## src/rtl/mult_arbiter.sv

```systemverilog
// Round-robin arbiter sharing one multiplier between two requesters; an in-order
// tag FIFO routes results back. Define MULT_ARB_STATS_EN for per-requester grant counters.
module mult_arbiter #(
    parameter int DATA_W    = 32,
    parameter int TAG_DEPTH = 4
) (
    input  logic              i_clk,
    input  logic              i_rst,
    input  logic [DATA_W-1:0] i_r0_data,
    input  logic              i_r0_valid,
    output logic              o_r0_ready,
    input  logic [DATA_W-1:0] i_r1_data,
    input  logic              i_r1_valid,
    output logic              o_r1_ready,
    output logic [DATA_W-1:0] o_r0_res,
    output logic              o_r0_res_valid,
    input  logic              i_r0_res_ready,
    output logic [DATA_W-1:0] o_r1_res,
    output logic              o_r1_res_valid,
    input  logic              i_r1_res_ready,
    output logic [DATA_W-1:0] o_m_data,
    output logic              o_m_valid,
    input  logic              i_m_ready,
    input  logic [DATA_W-1:0] i_m_res,
    input  logic              i_m_res_valid,
    output logic              o_m_res_ready,
    output logic              o_err
`ifdef MULT_ARB_STATS_EN
    ,
    output logic [15:0]       o_r0_grants,
    output logic [15:0]       o_r1_grants
`endif
);

    localparam int PTR_W = (TAG_DEPTH > 1) ? $clog2(TAG_DEPTH) : 1;
    localparam int CNT_W = PTR_W + 1;

    logic                 ptr_q, ptr_d;
    logic [TAG_DEPTH-1:0] tag_q, tag_d;
    logic [PTR_W-1:0]     wr_q, wr_d;
    logic [PTR_W-1:0]     rd_q, rd_d;
    logic [CNT_W-1:0]     cnt_q, cnt_d;
    logic                 err_q, err_d;

    logic grant_valid;
    logic grant_idx;
    logic tag_full;
    logic tag_empty;
    logic head;
    logic issue;
    logic pop;

    always_comb begin
        grant_valid = i_r0_valid | i_r1_valid;
        if (ptr_q == 1'b0) begin
            grant_idx = i_r0_valid ? 1'b0 : 1'b1;
        end else begin
            grant_idx = i_r1_valid ? 1'b1 : 1'b0;
        end

        tag_full  = (cnt_q == CNT_W'(TAG_DEPTH));
        tag_empty = (cnt_q == '0);
        head      = tag_q[rd_q];

        o_m_valid  = grant_valid & ~tag_full;
        o_m_data   = grant_idx ? i_r1_data : i_r0_data;
        o_r0_ready = grant_valid & ~grant_idx & i_m_ready & ~tag_full;
        o_r1_ready = grant_valid &  grant_idx & i_m_ready & ~tag_full;
        issue      = o_m_valid & i_m_ready;

        o_r0_res       = i_m_res;
        o_r1_res       = i_m_res;
        o_r0_res_valid = i_m_res_valid & ~tag_empty & ~head;
        o_r1_res_valid = i_m_res_valid & ~tag_empty &  head;
        o_m_res_ready  = ~tag_empty & (head ? i_r1_res_ready : i_r0_res_ready);
        pop            = i_m_res_valid & o_m_res_ready;

        o_err = err_q;
    end

    always_comb begin
        ptr_d = ptr_q;
        tag_d = tag_q;
        wr_d  = wr_q;
        rd_d  = rd_q;
        cnt_d = cnt_q;
        err_d = err_q | (i_m_res_valid & tag_empty);

        if (issue) begin
            ptr_d       = ~grant_idx;
            tag_d[wr_q] = grant_idx;
            wr_d        = wr_q + PTR_W'(1);
        end
        if (pop) begin
            rd_d = rd_q + PTR_W'(1);
        end
        // Full blocks issue, so push-while-full never reaches this counter.
        case ({issue, pop})
            2'b10:   cnt_d = cnt_q + CNT_W'(1);
            2'b01:   cnt_d = cnt_q - CNT_W'(1);
            default: cnt_d = cnt_q;
        endcase
    end

    always_ff @(posedge i_clk or posedge i_rst) begin
        if (i_rst) begin
            ptr_q <= 1'b0;
            tag_q <= '0;
            wr_q  <= '0;
            rd_q  <= '0;
            cnt_q <= '0;
            err_q <= 1'b0;
        end else begin
            ptr_q <= ptr_d;
            tag_q <= tag_d;
            wr_q  <= wr_d;
            rd_q  <= rd_d;
            cnt_q <= cnt_d;
            err_q <= err_d;
        end
    end

`ifdef MULT_ARB_STATS_EN
    logic [15:0] r0_grants_q, r0_grants_d;
    logic [15:0] r1_grants_q, r1_grants_d;

    always_comb begin
        r0_grants_d = r0_grants_q;
        r1_grants_d = r1_grants_q;
        if (issue && !grant_idx && r0_grants_q != '1) begin
            r0_grants_d = r0_grants_q + 16'd1;
        end
        if (issue && grant_idx && r1_grants_q != '1) begin
            r1_grants_d = r1_grants_q + 16'd1;
        end
        o_r0_grants = r0_grants_q;
        o_r1_grants = r1_grants_q;
    end

    always_ff @(posedge i_clk or posedge i_rst) begin
        if (i_rst) begin
            r0_grants_q <= '0;
            r1_grants_q <= '0;
        end else begin
            r0_grants_q <= r0_grants_d;
            r1_grants_q <= r1_grants_d;
        end
    end
`endif

endmodule

```

## config.mk

```make
export PLATFORM = ihp-sg13g2
export DESIGN_NAME = mult_arbiter
export DESIGN_NICKNAME = d
export VERILOG_FILES = /design/src/rtl/mult_arbiter.sv
export SDC_FILE = /design/constraint.sdc
export NUM_CORES = 1
export LEC_CHECK = 0
export BUFFER_PORTS_ARGS = -buffer_cell sg13g2_buf_2
export CAP_MARGIN = 10
export CORE_ASPECT_RATIO = 1.5
export CORE_MARGIN = 25
export CORE_UTILIZATION = 34
export CTS_BUF_LIST = sg13g2_buf_4 sg13g2_buf_8
export DETAILED_ROUTE_END_ITERATION = 10
export GPL_ROUTABILITY_DRIVEN = 0
export PLACE_DENSITY_LB_ADDON = 0.1
export SYNTH_ARGS = -nofsm -noshare
export SYNTH_HDL_FRONTEND = slang
export SYNTH_SLANG_ARGS = --single-unit
```

## constraint.sdc

```tcl
create_clock -name i_clk -period 1.4 [get_ports i_clk]
set_clock_uncertainty 0.05 [all_clocks]
set_input_delay 0.21 -clock i_clk [delete_from_list [all_inputs] [get_ports i_clk]]
set_output_delay 0.21 -clock i_clk [all_outputs]
set_load 0.01 [all_outputs]
```

==> impl_metrics.env, run 1 <==
export IMPL_status="finished, final reports clean"
export IMPL_syn_area_sq_um=2290
export IMPL_path_clk_slew_ps=50
export IMPL_synth_top_cells_by_count="65 x buf_1, 34 x mux2_1, 13 x dfrbpq_1"
export IMPL_power_frac_clock=0.076
export IMPL_relSlewSlack=0.910
export IMPL_drt_initial_drc_count=72
export IMPL_grt_max_degree=9
export IMPL_dr_pass1_iters=4
export IMPL_dp_slack_ps=143
export IMPL_p_per_area_nw_per_um2=688
export IMPL_p_seq_frac=0.408
export IMPL_gr_total_overflow=0
export IMPL_postRouteAntennaNets=0
export IMPL_tightest_slew_ps=226
export IMPL_cts_hold_buf=0
export IMPL_post_synth_top_area_cell="dfrbpq_1"
export IMPL_vias_per_cell=5.52
export IMPL_final_hold_violation_count=0
export IMPL_critPathLaunchType="flop"
export IMPL_design_die_area_sq_um=17600
export IMPL_cts_path_max_buffers=2
export IMPL_dp_cells=215
export IMPL_drc=0
export IMPL_dpl_hpwl_microns=7050
export IMPL_ios=207
export IMPL_cts_tree="built"
export IMPL_power_internal_mw=1.44
export IMPL_die_h_microns=151
export IMPL_yosysMostFrequentCell="buf_1"
export IMPL_timing_final_crit_share=0.922
export IMPL_cts_buffers_inserted=3
export IMPL_ctsRootBufferMaster="buf_4"
export IMPL_critPathCaptureType="primary output"
export IMPL_diodes=0
export IMPL_arrival_ps=1030
export IMPL_grt_pass1_wl_microns=10800
export IMPL_synth_seq_area_share=0.278
export IMPL_setup_viol=0
export IMPL_slew_viol_final=0
export IMPL_peakVddDrop_mv=2.17
export IMPL_period_needed_ps=1290
export IMPL_ys_flop_type="dfrbpq_1"
export IMPL_max_cap_violations=0
export IMPL_taps=0
export IMPL_final_layout_size_suffix_gt1_frac=0.561
export IMPL_core_area_sq_um=6510
export IMPL_avgSynthCellArea_sq_um=13.9
export IMPL_clk_latency_ps=170
export IMPL_multi_input_area_sq_um=1130
export IMPL_p_leak_nw=243
export IMPL_synth_seq_cells=13
export IMPL_vias=1231
export IMPL_switchingPower_mw=0.613
export IMPL_finalSetupTns_ps=0
export IMPL_critPathKind="flop to primary output"
export IMPL_drv_fanout=0
export IMPL_synth_cells=165
export IMPL_cts_sinks=13
export IMPL_wl_per_cell_microns=35.0
export IMPL_synth_top_area_frac=0.278
export IMPL_fin_nets=328
export IMPL_swShare=0.298
export IMPL_hold_path_class="primary input to flop"
export IMPL_rows=26
export IMPL_stdcell_count=223
export IMPL_grt_antenna_before_repair=0
export IMPL_crit_path_max_fanout=8
export IMPL_h_tree_depth=1
export IMPL_syn_to_final_growth_pct=30.4
export IMPL_synth_nets=269
export IMPL_grt_pass1_vias=1296
export IMPL_p_comb_frac=0.517
export IMPL_die_w_microns=117
export IMPL_layout_area_seq_sq_um=642
export IMPL_rsz0062_at_grt="no"
export IMPL_yosysUniqueCellTypes=26
export IMPL_clock_fmax_ghz=0.775
export IMPL_portBuffers=110
export IMPL_worstPathRequired_ps=1140
export IMPL_setup_slack_ps=110
export IMPL_start_util=0.352
export IMPL_drt_wl_total_microns=7810
export IMPL_track_usage=0.0599
export IMPL_synth_area_top_cells="dfrbpq_1 28%, mux2_1 27%, buf_1 21%"
export IMPL_ys_warnings_count=1
export IMPL_n_fill_cell=400
==> cell families after synthesis <==
logic type | Yosys count | synth area share
buf+inv | 72 | 0.227
mux | 36 | 0.295
simple gates | 27 | 0.110
flops | 13 | 0.278
compound gates | 10 | 0.0459
xor+xnor | 7 | 0.0443
==> final timing paths <==
path | from | endpoint | slack [ps] | depth (start not counted)
max | ptr_q | o_m_data[17] | 110 | 5
min | i_m_res_valid | o_err | 190 | 2
max reg2reg | rd_q[0] | cnt_q[1] | 220 | 5
min reg2reg | o_err | o_err | 240 | 1
max in group asynchronous | i_rst | rd_q[1] | 690 | 3
min in group asynchronous | i_rst | cnt_q[1] | 310 | 2
==> area by class of cell <==
cell class / count / share of cell area
clock buffers: 3 / 0.0146
repair buffers: 122 / 0.382
multi-input cells: 80 / 0.379
flip-flops and latches: 13 / 0.215
clock inverters: 1 / 0.00182
inverters: 4 / 0.00729
==> cell usage in the layout, fill, tap and decap left out <==
master    synthesis  final
buf_2             3    110
mux2_1           34     34
dfrbpq_1         13     10
nor2_1            8      8
buf_1            65      8
inv_1             4      5
nor3_1            4      4
o21ai_1           4      4
nand2_1           4      4
xnor2_1           4      4
buf_4             0      4
xor2_1            3      3
dfrbpq_2          0      3
buf_8             0      3
a21o_1            2      2
and2_1            2      2
a21oi_1           2      2
nor2b_1           2      2
nand2b_1          1      1
mux4_1            1      1
mux2_2            1      1
nand2b_2          1      1
a21oi_2           1      1
nand3_1           1      1
nand2_2           1      1
and4_1            1      1
nor4_2            1      1
nand3b_1          1      1
a22oi_1           1      1
==> per-stage QoR <==
stage | total power, mW | cell area, sq um | hold WS, ps | utilization
floorplan | 1.50 | 2290 | 212 | -
global placement | 1.84 | 2890 | 222 | 0.443
detailed placement | 1.86 | 2890 | 228 | 0.443
CTS | 2.02 | 2940 | 185 | 0.451
global route | 2.18 | 2990 | 184 | 0.459
finish | 2.06 | 2990 | 190 | 0.459
==> power by group through the flow <==
stage / Clock [mW] / Sequential, mW / Combinational [mW]
3_3_place_gp: 0 / 0.837 / 1.01
2_1_floorplan: 0 / 0.810 / 0.691
6_report: 0.156 / 0.838 / 1.06
4_1_cts: 0.161 / 0.834 / 1.03
3_5_place_dp: 0 / 0.839 / 1.02
5_1_grt: 0.175 / 0.859 / 1.14
==> state kept, by name (all words and copies together), names as in the netlist <==
| signal | flops |
|---|---|
| tag_q | 4 |
| cnt_q | 3 |
| rd_q | 2 |
| wr_q | 2 |
| o_err | 1 |
| ptr_q | 1 |
==> metal layers <==
layer | vias to the layer above | GRT usage | wire, microns
Metal5 | - | 0 | 0
Metal4 | 0 | 0.00385 | 148
Metal3 | 36 | 0.0955 | 3690
Metal2 | 580 | 0.148 | 3980
Metal1 | 615 | - | -
==> worst max-delay path, cell delays in order (launching register included) <==
cell and delay [ps]:
dfrbpq_2 200, o21ai_1 130, buf_4 170, buf_8 100, mux2_1 170, buf_2 90
==> what timing repair did <==
action	4_1_cts	5_1_grt
resized for setup	0	5
setup buffers	0	4
setup endpoints to repair	0	25
(Power assumes the default switching activity.)
==> inputs of run 2 (changes only) <==
Clock period 1.4 ns to 1.24 ns, I/O delays scaled along.
==> run 2 against run 1 <==
  * The run now ends with setup timing unresolved
  * Sequential cell count stayed put
  * Sequential power is 13% higher
  * Count of clock-buffer cells in the layout unchanged
  * Routed wire length grew 2.1%
  * First-iteration DRC count is 8.3% lower
  * Largest power group unchanged
==> impl_metrics.env, run 2 (synthesis gave the netlist of run 1 again) <==
export IMPL_rsz0062_at_grt="yes"
export IMPL_r2r_setup_slack_ps=0
export IMPL_critPathKind="flop to primary output"
export IMPL_metal3_length_microns=3720
export IMPL_rows=26
export IMPL_peakVddDrop_mv=7.63
export IMPL_die_h_microns=151
export IMPL_h_tree_depth=1
export IMPL_r2r_end="cnt_q[1]"
export IMPL_max_cap_violations=0
export IMPL_dpl_hpwl_microns=6950
export IMPL_arrival_ps=1010
export IMPL_layout_commonest_cell="buf_2"
export IMPL_drv_fanout=0
export IMPL_dp_slack_ps=10.6
export IMPL_violations="setup timing"
export IMPL_tightest_slew_ps=173
export IMPL_regMostFlops="tag_q"
export IMPL_grt_pass1_vias=1396
export IMPL_gr_total_overflow=0
export IMPL_vias_per_cell=5.38
export IMPL_ios=207
export IMPL_diodes=0
export IMPL_cts_sinks=13
export IMPL_vias=1253
export IMPL_worstPathRequired_ps=1000
export IMPL_drc=0
export IMPL_wl_per_cell_microns=34.2
export IMPL_clock_fmax_ghz=0.801
export IMPL_cts_path_max_buffers=2
export IMPL_power_mw=2.54
export IMPL_critPathLaunchType="flop"
export IMPL_drt_initial_drc_count=66
export IMPL_period_needed_ps=1250
export IMPL_dp_cells=216
export IMPL_track_usage=0.0607
export IMPL_route_metal4_wl_microns=126
export IMPL_fin_nets=338
export IMPL_n_fill_cell=390
export IMPL_holdCritStartpoint="i_m_res_valid"
export IMPL_taps=0
export IMPL_cts_hold_buf=0
export IMPL_rr_startpoint="rd_q[0]"
export IMPL_cts_buffers_inserted=3
export IMPL_ctsRootBufferMaster="buf_4"
export IMPL_drt_wl_total_microns=7980
export IMPL_p_leak_nw=233
export IMPL_grt_pass1_wl_microns=11200
export IMPL_core_area_sq_um=6510
export IMPL_timing_final_crit_share=1.01
export IMPL_relSlewSlack=0.931
export IMPL_design_die_area_sq_um=17600
export IMPL_finalSetupTns_ps=-15.6
export IMPL_grt_antenna_before_repair=0
export IMPL_final_core_util=0.489
export IMPL_p_per_area_nw_per_um2=798
export IMPL_wl_metal2_microns=4130
export IMPL_postLayoutCellArea_sq_um=3190
export IMPL_status="finished, violations left"
export IMPL_place_area_sq_um=2910
export IMPL_final_layout_size_suffix_gt1_frac=0.579
export IMPL_dr_pass1_iters=4
export IMPL_path_clk_slew_ps=50
export IMPL_setup_slack_ps=-8.02
export IMPL_die_w_microns=117
export IMPL_timing_hold_ws_ps=159
export IMPL_critPathCaptureType="primary output"
export IMPL_hold_end="o_err"
export IMPL_final_cell_mix="113 x buf_2, 34 x mux2_1, 12 x buf_1"
export IMPL_stdcell_count=233
export IMPL_slew_viol_final=0
export IMPL_cts_tree="built"
export IMPL_crit_path_max_fanout=7
export IMPL_start_util=0.352
export IMPL_final_hold_violation_count=0
export IMPL_largest_register_ffs=4
export IMPL_grt_max_degree=9
export IMPL_reg_largest_list="tag_q x4, cnt_q x3"
export IMPL_top_layer="Metal4"
export IMPL_reg2regPathDepth=6
export IMPL_postRouteAntennaNets=0
export IMPL_setup_viol=4
export IMPL_holdPathStages=2
export IMPL_syn_to_final_growth_pct=39.0
export IMPL_portBuffers=110
export IMPL_clk_latency_ps=180
export IMPL_hold_path_class="primary input to flop"
## run 2: changes by cell type in the layout (fill, tap and decap cells not counted)
cell     before  now
nor2b_2       0    1
nand2_1       4    3
buf_1         8   12
nor3_2        0    1
nor2_2        0    1
nor2_1        8    7
buf_4         4    3
buf_8         3    5
buf_2       110  113
buf_16        0    2
nand2_2       1    2
nor3_1        4    3
nor2b_1       2    1
## run 2: worst max-delay path: stages (launching register included)
cell and delay (ps):
dfrbpq_2 200, o21ai_1 90, buf_2 110, buf_1 90
buf_8 90, mux2_1 160, buf_2 90
## run 2: repair_timing
| item | in CTS | in global routing |
|---|---|---|
| gates resized for setup | 6 | 10 |
| pin swaps | 1 | 5 |
| setup buffers | 6 | 7 |
| setup endpoints to repair | 35 | 37 |
## run 2: how the worst max path moves through the flow
stage | from | end | slack (ps) | depth (start not counted)
floorplan | rd_q[0] | cnt_q[2] | 150 | 5
global placement | rd_q[0] | cnt_q[1] | 40 | 5
global route | ptr_q | o_m_data[14] | -90 | 6
finish | ptr_q | o_m_data[1] | -8 | 6
detailed placement | i_r0_valid | o_m_data[1] | 10 | 5
CTS | ptr_q | o_m_data[29] | -10 | 7
## run 2: area by class of cell
type / instances / area [sq um] / area share
Inverter: 4 / 21.8 / 0.00683
Clock buffer: 3 / 43.5 / 0.0137
Timing Repair Buffer: 132 / 1320 / 0.415
Multi-Input combinational cell: 80 / 1150 / 0.362
Clock inverter: 1 / 5.44 / 0.00171
Sequential cell: 13 / 642 / 0.202
## run 2: layer usage
layer   up-vias  track usage
Metal4        0      0.00385
Metal2      590        0.146
Metal1      633            -
Metal3       30       0.0997
Metal5        -            0
## run 2: where the power goes
part           internal, mW  switching, mW
sequential            0.829          0.119
combinational         0.863          0.545
clock                0.0918         0.0943
total                  1.78          0.759
==> inputs of run 3 (changes only) <==
Settings changed: CORE_ASPECT_RATIO 1.5 to default.
==> run 3 against run 2 <==
  * The flow now finishes without violations
  * Total power shrank 4.9%
  * Routed wire length grew 2.1%
  * Non-clock buffer count shrank 3
  * Clock power shrank 5%
  * Core utilization shrank 1.3 points
  * Via count shrank 0.24%
  * Combinational power shrank 8%
  * Fmax grew 0.94%
  * Sequential cell count is the same
  * Cell count shrank 1.3%
  * Register-to-register slack gained 60 ps
  * Global-route usage grew 0.14 points
==> impl_metrics.env, run 3 (synthesis gave the netlist of run 1 again) <==
export IMPL_status="finished, final reports clean"
export IMPL_fin_nets=335
export IMPL_swShare=0.296
export IMPL_cts_buffers_inserted=3
export IMPL_power_frac_clock=0.073
export IMPL_start_util=0.354
export IMPL_holdPathStages=2
export IMPL_cts_sinks=13
export IMPL_grt_pass1_wl_microns=11400
export IMPL_final_cell_mix="116 x buf_2, 34 x mux2_1, 10 x dfrbpq_1"
export IMPL_track_usage=0.0621
export IMPL_diodes=0
export IMPL_layout_commonest_cell="buf_2"
export IMPL_switchingPower_mw=0.716
export IMPL_drv_fanout=0
export IMPL_timing_hold_ws_ps=166
export IMPL_rsz0062_at_grt="yes"
export IMPL_core_area_sq_um=6480
export IMPL_stdcell_count=230
export IMPL_clk_latency_ps=170
export IMPL_timing_final_crit_share=0.997
export IMPL_h_tree_depth=1
export IMPL_design_die_area_sq_um=17400
export IMPL_drt_initial_drc_count=31
export IMPL_dpl_hpwl_microns=7220
export IMPL_clock_fmax_ghz=0.809
export IMPL_rows=21
export IMPL_path_clk_slew_ps=50
export IMPL_finalSetupTns_ps=0
export IMPL_die_w_microns=132
export IMPL_grt_max_degree=9
export IMPL_p_per_area_nw_per_um2=783
export IMPL_slew_viol_final=0
export IMPL_worstPathRequired_ps=1000
export IMPL_final_hold_violation_count=0
export IMPL_relSlewSlack=0.935
export IMPL_cts_tree="built"
export IMPL_peakVddDrop_mv=5.59
export IMPL_p_leak_nw=233
export IMPL_drt_wl_total_microns=8140
export IMPL_postLayoutCellArea_sq_um=3090
export IMPL_period_needed_ps=1240
export IMPL_hold_path_class="primary input to flop"
export IMPL_postRouteAntennaNets=0
export IMPL_largest_register_ffs=4
export IMPL_critPathCaptureType="primary output"
export IMPL_vias=1250
export IMPL_arrival_ps=1000
export IMPL_critPathKind="flop to primary output"
export IMPL_gr_total_overflow=0
export IMPL_portBuffers=110
export IMPL_grt_antenna_before_repair=0
export IMPL_die_h_microns=132
export IMPL_ctsRootBufferMaster="buf_4"
export IMPL_tightest_slew_ps=162
export IMPL_taps=0
export IMPL_syn_to_final_growth_pct=34.7
export IMPL_final_layout_size_suffix_gt1_frac=0.583
export IMPL_regMostFlops="tag_q"
export IMPL_cts_path_max_buffers=2
export IMPL_power_internal_mw=1.70
export IMPL_reg_largest_list="tag_q x4, cnt_q x3"
export IMPL_drc=0
export IMPL_wl_per_cell_microns=35.4
export IMPL_p_seq_frac=0.390
export IMPL_cts_hold_buf=0
export IMPL_dr_pass1_iters=4
export IMPL_grt_pass1_vias=1434
export IMPL_ios=207
export IMPL_vias_per_cell=5.43
export IMPL_setup_viol=0
export IMPL_place_area_sq_um=2900
export IMPL_reg2regPathDepth=6
export IMPL_max_cap_violations=0
export IMPL_critPathLaunchType="flop"
export IMPL_n_fill_cell=402
export IMPL_crit_path_max_fanout=8
export IMPL_final_core_util=0.476
export IMPL_dp_cells=217
export IMPL_p_comb_frac=0.536
-- run 3: cell types whose count changed in the layout (fill, tap and decap cells not counted) --
cell and delta:
nor2_1 +1, buf_16 -2, buf_1 -4, nand2_1 +1, nor2_2 -1, nand2_2 -1, buf_2 +3
-- run 3: final timing paths --
check | slack (ps) | startpoint | end
setup / recovery | 4 | ptr_q | o_m_data[26]
min in group asynchronous | 260 | i_rst | tag_q[2]
max in group asynchronous | 680 | i_rst | tag_q[0]
hold / removal | 170 | i_m_res_valid | o_err
hold reg to reg | 230 | o_err | o_err
setup reg to reg | 60 | rd_q[0] | cnt_q[1]
-- run 3: layer usage --
layer   part of all wire  GRT usage  wire, microns
Metal2              0.61      0.169           4990
Metal3              0.38     0.0869           3060
Metal4             0.011    0.00237             87
Metal5                 0          0              0
-- run 3: worst max-delay path, cell delays in order, from the launching register on --
cell	delay [ps]
dfrbpq_2	200
o21ai_1	150
buf_8	130
buf_8	80
mux2_1	170
buf_2	100
-- run 3: area by class of cell --
type                            instances  area [sq um]  area share
Timing Repair Buffer                  129          1230       0.398
Multi-Input combinational cell         80          1140       0.371
Sequential cell                        13           642       0.208
Clock buffer                            3          43.5      0.0141
Inverter                                4          21.8     0.00705
Clock inverter                          1          5.44     0.00176
-- run 3: what timing repair did --
item | CTS | global route
hold endpoints to repair | 0 | 0
setup buffers | 7 | 2
pin swaps | 2 | 2
endpoints found under the setup margin | 30 | 37
resized for setup | 10 | 4
-- run 3: power by group through the flow --
stage	clock network (mW)	registers (mW)	logic, mW
final	0.177	0.944	1.30
after global routing	0.200	0.964	1.40
after CTS	0.183	0.940	1.28
after detailed placement	0	0.942	1.17
after global placement	0	0.937	1.15
after floorplan	0	0.914	0.780
-- run 3: per-stage QoR --
step | power [mW] | setup WS, ps
after floorplan | 1.69 | 148
after global placement | 2.09 | 59.1
after detailed placement | 2.11 | 35.2
after CTS | 2.40 | -1.39
after global routing | 2.56 | -79.5
final | 2.42 | 3.62
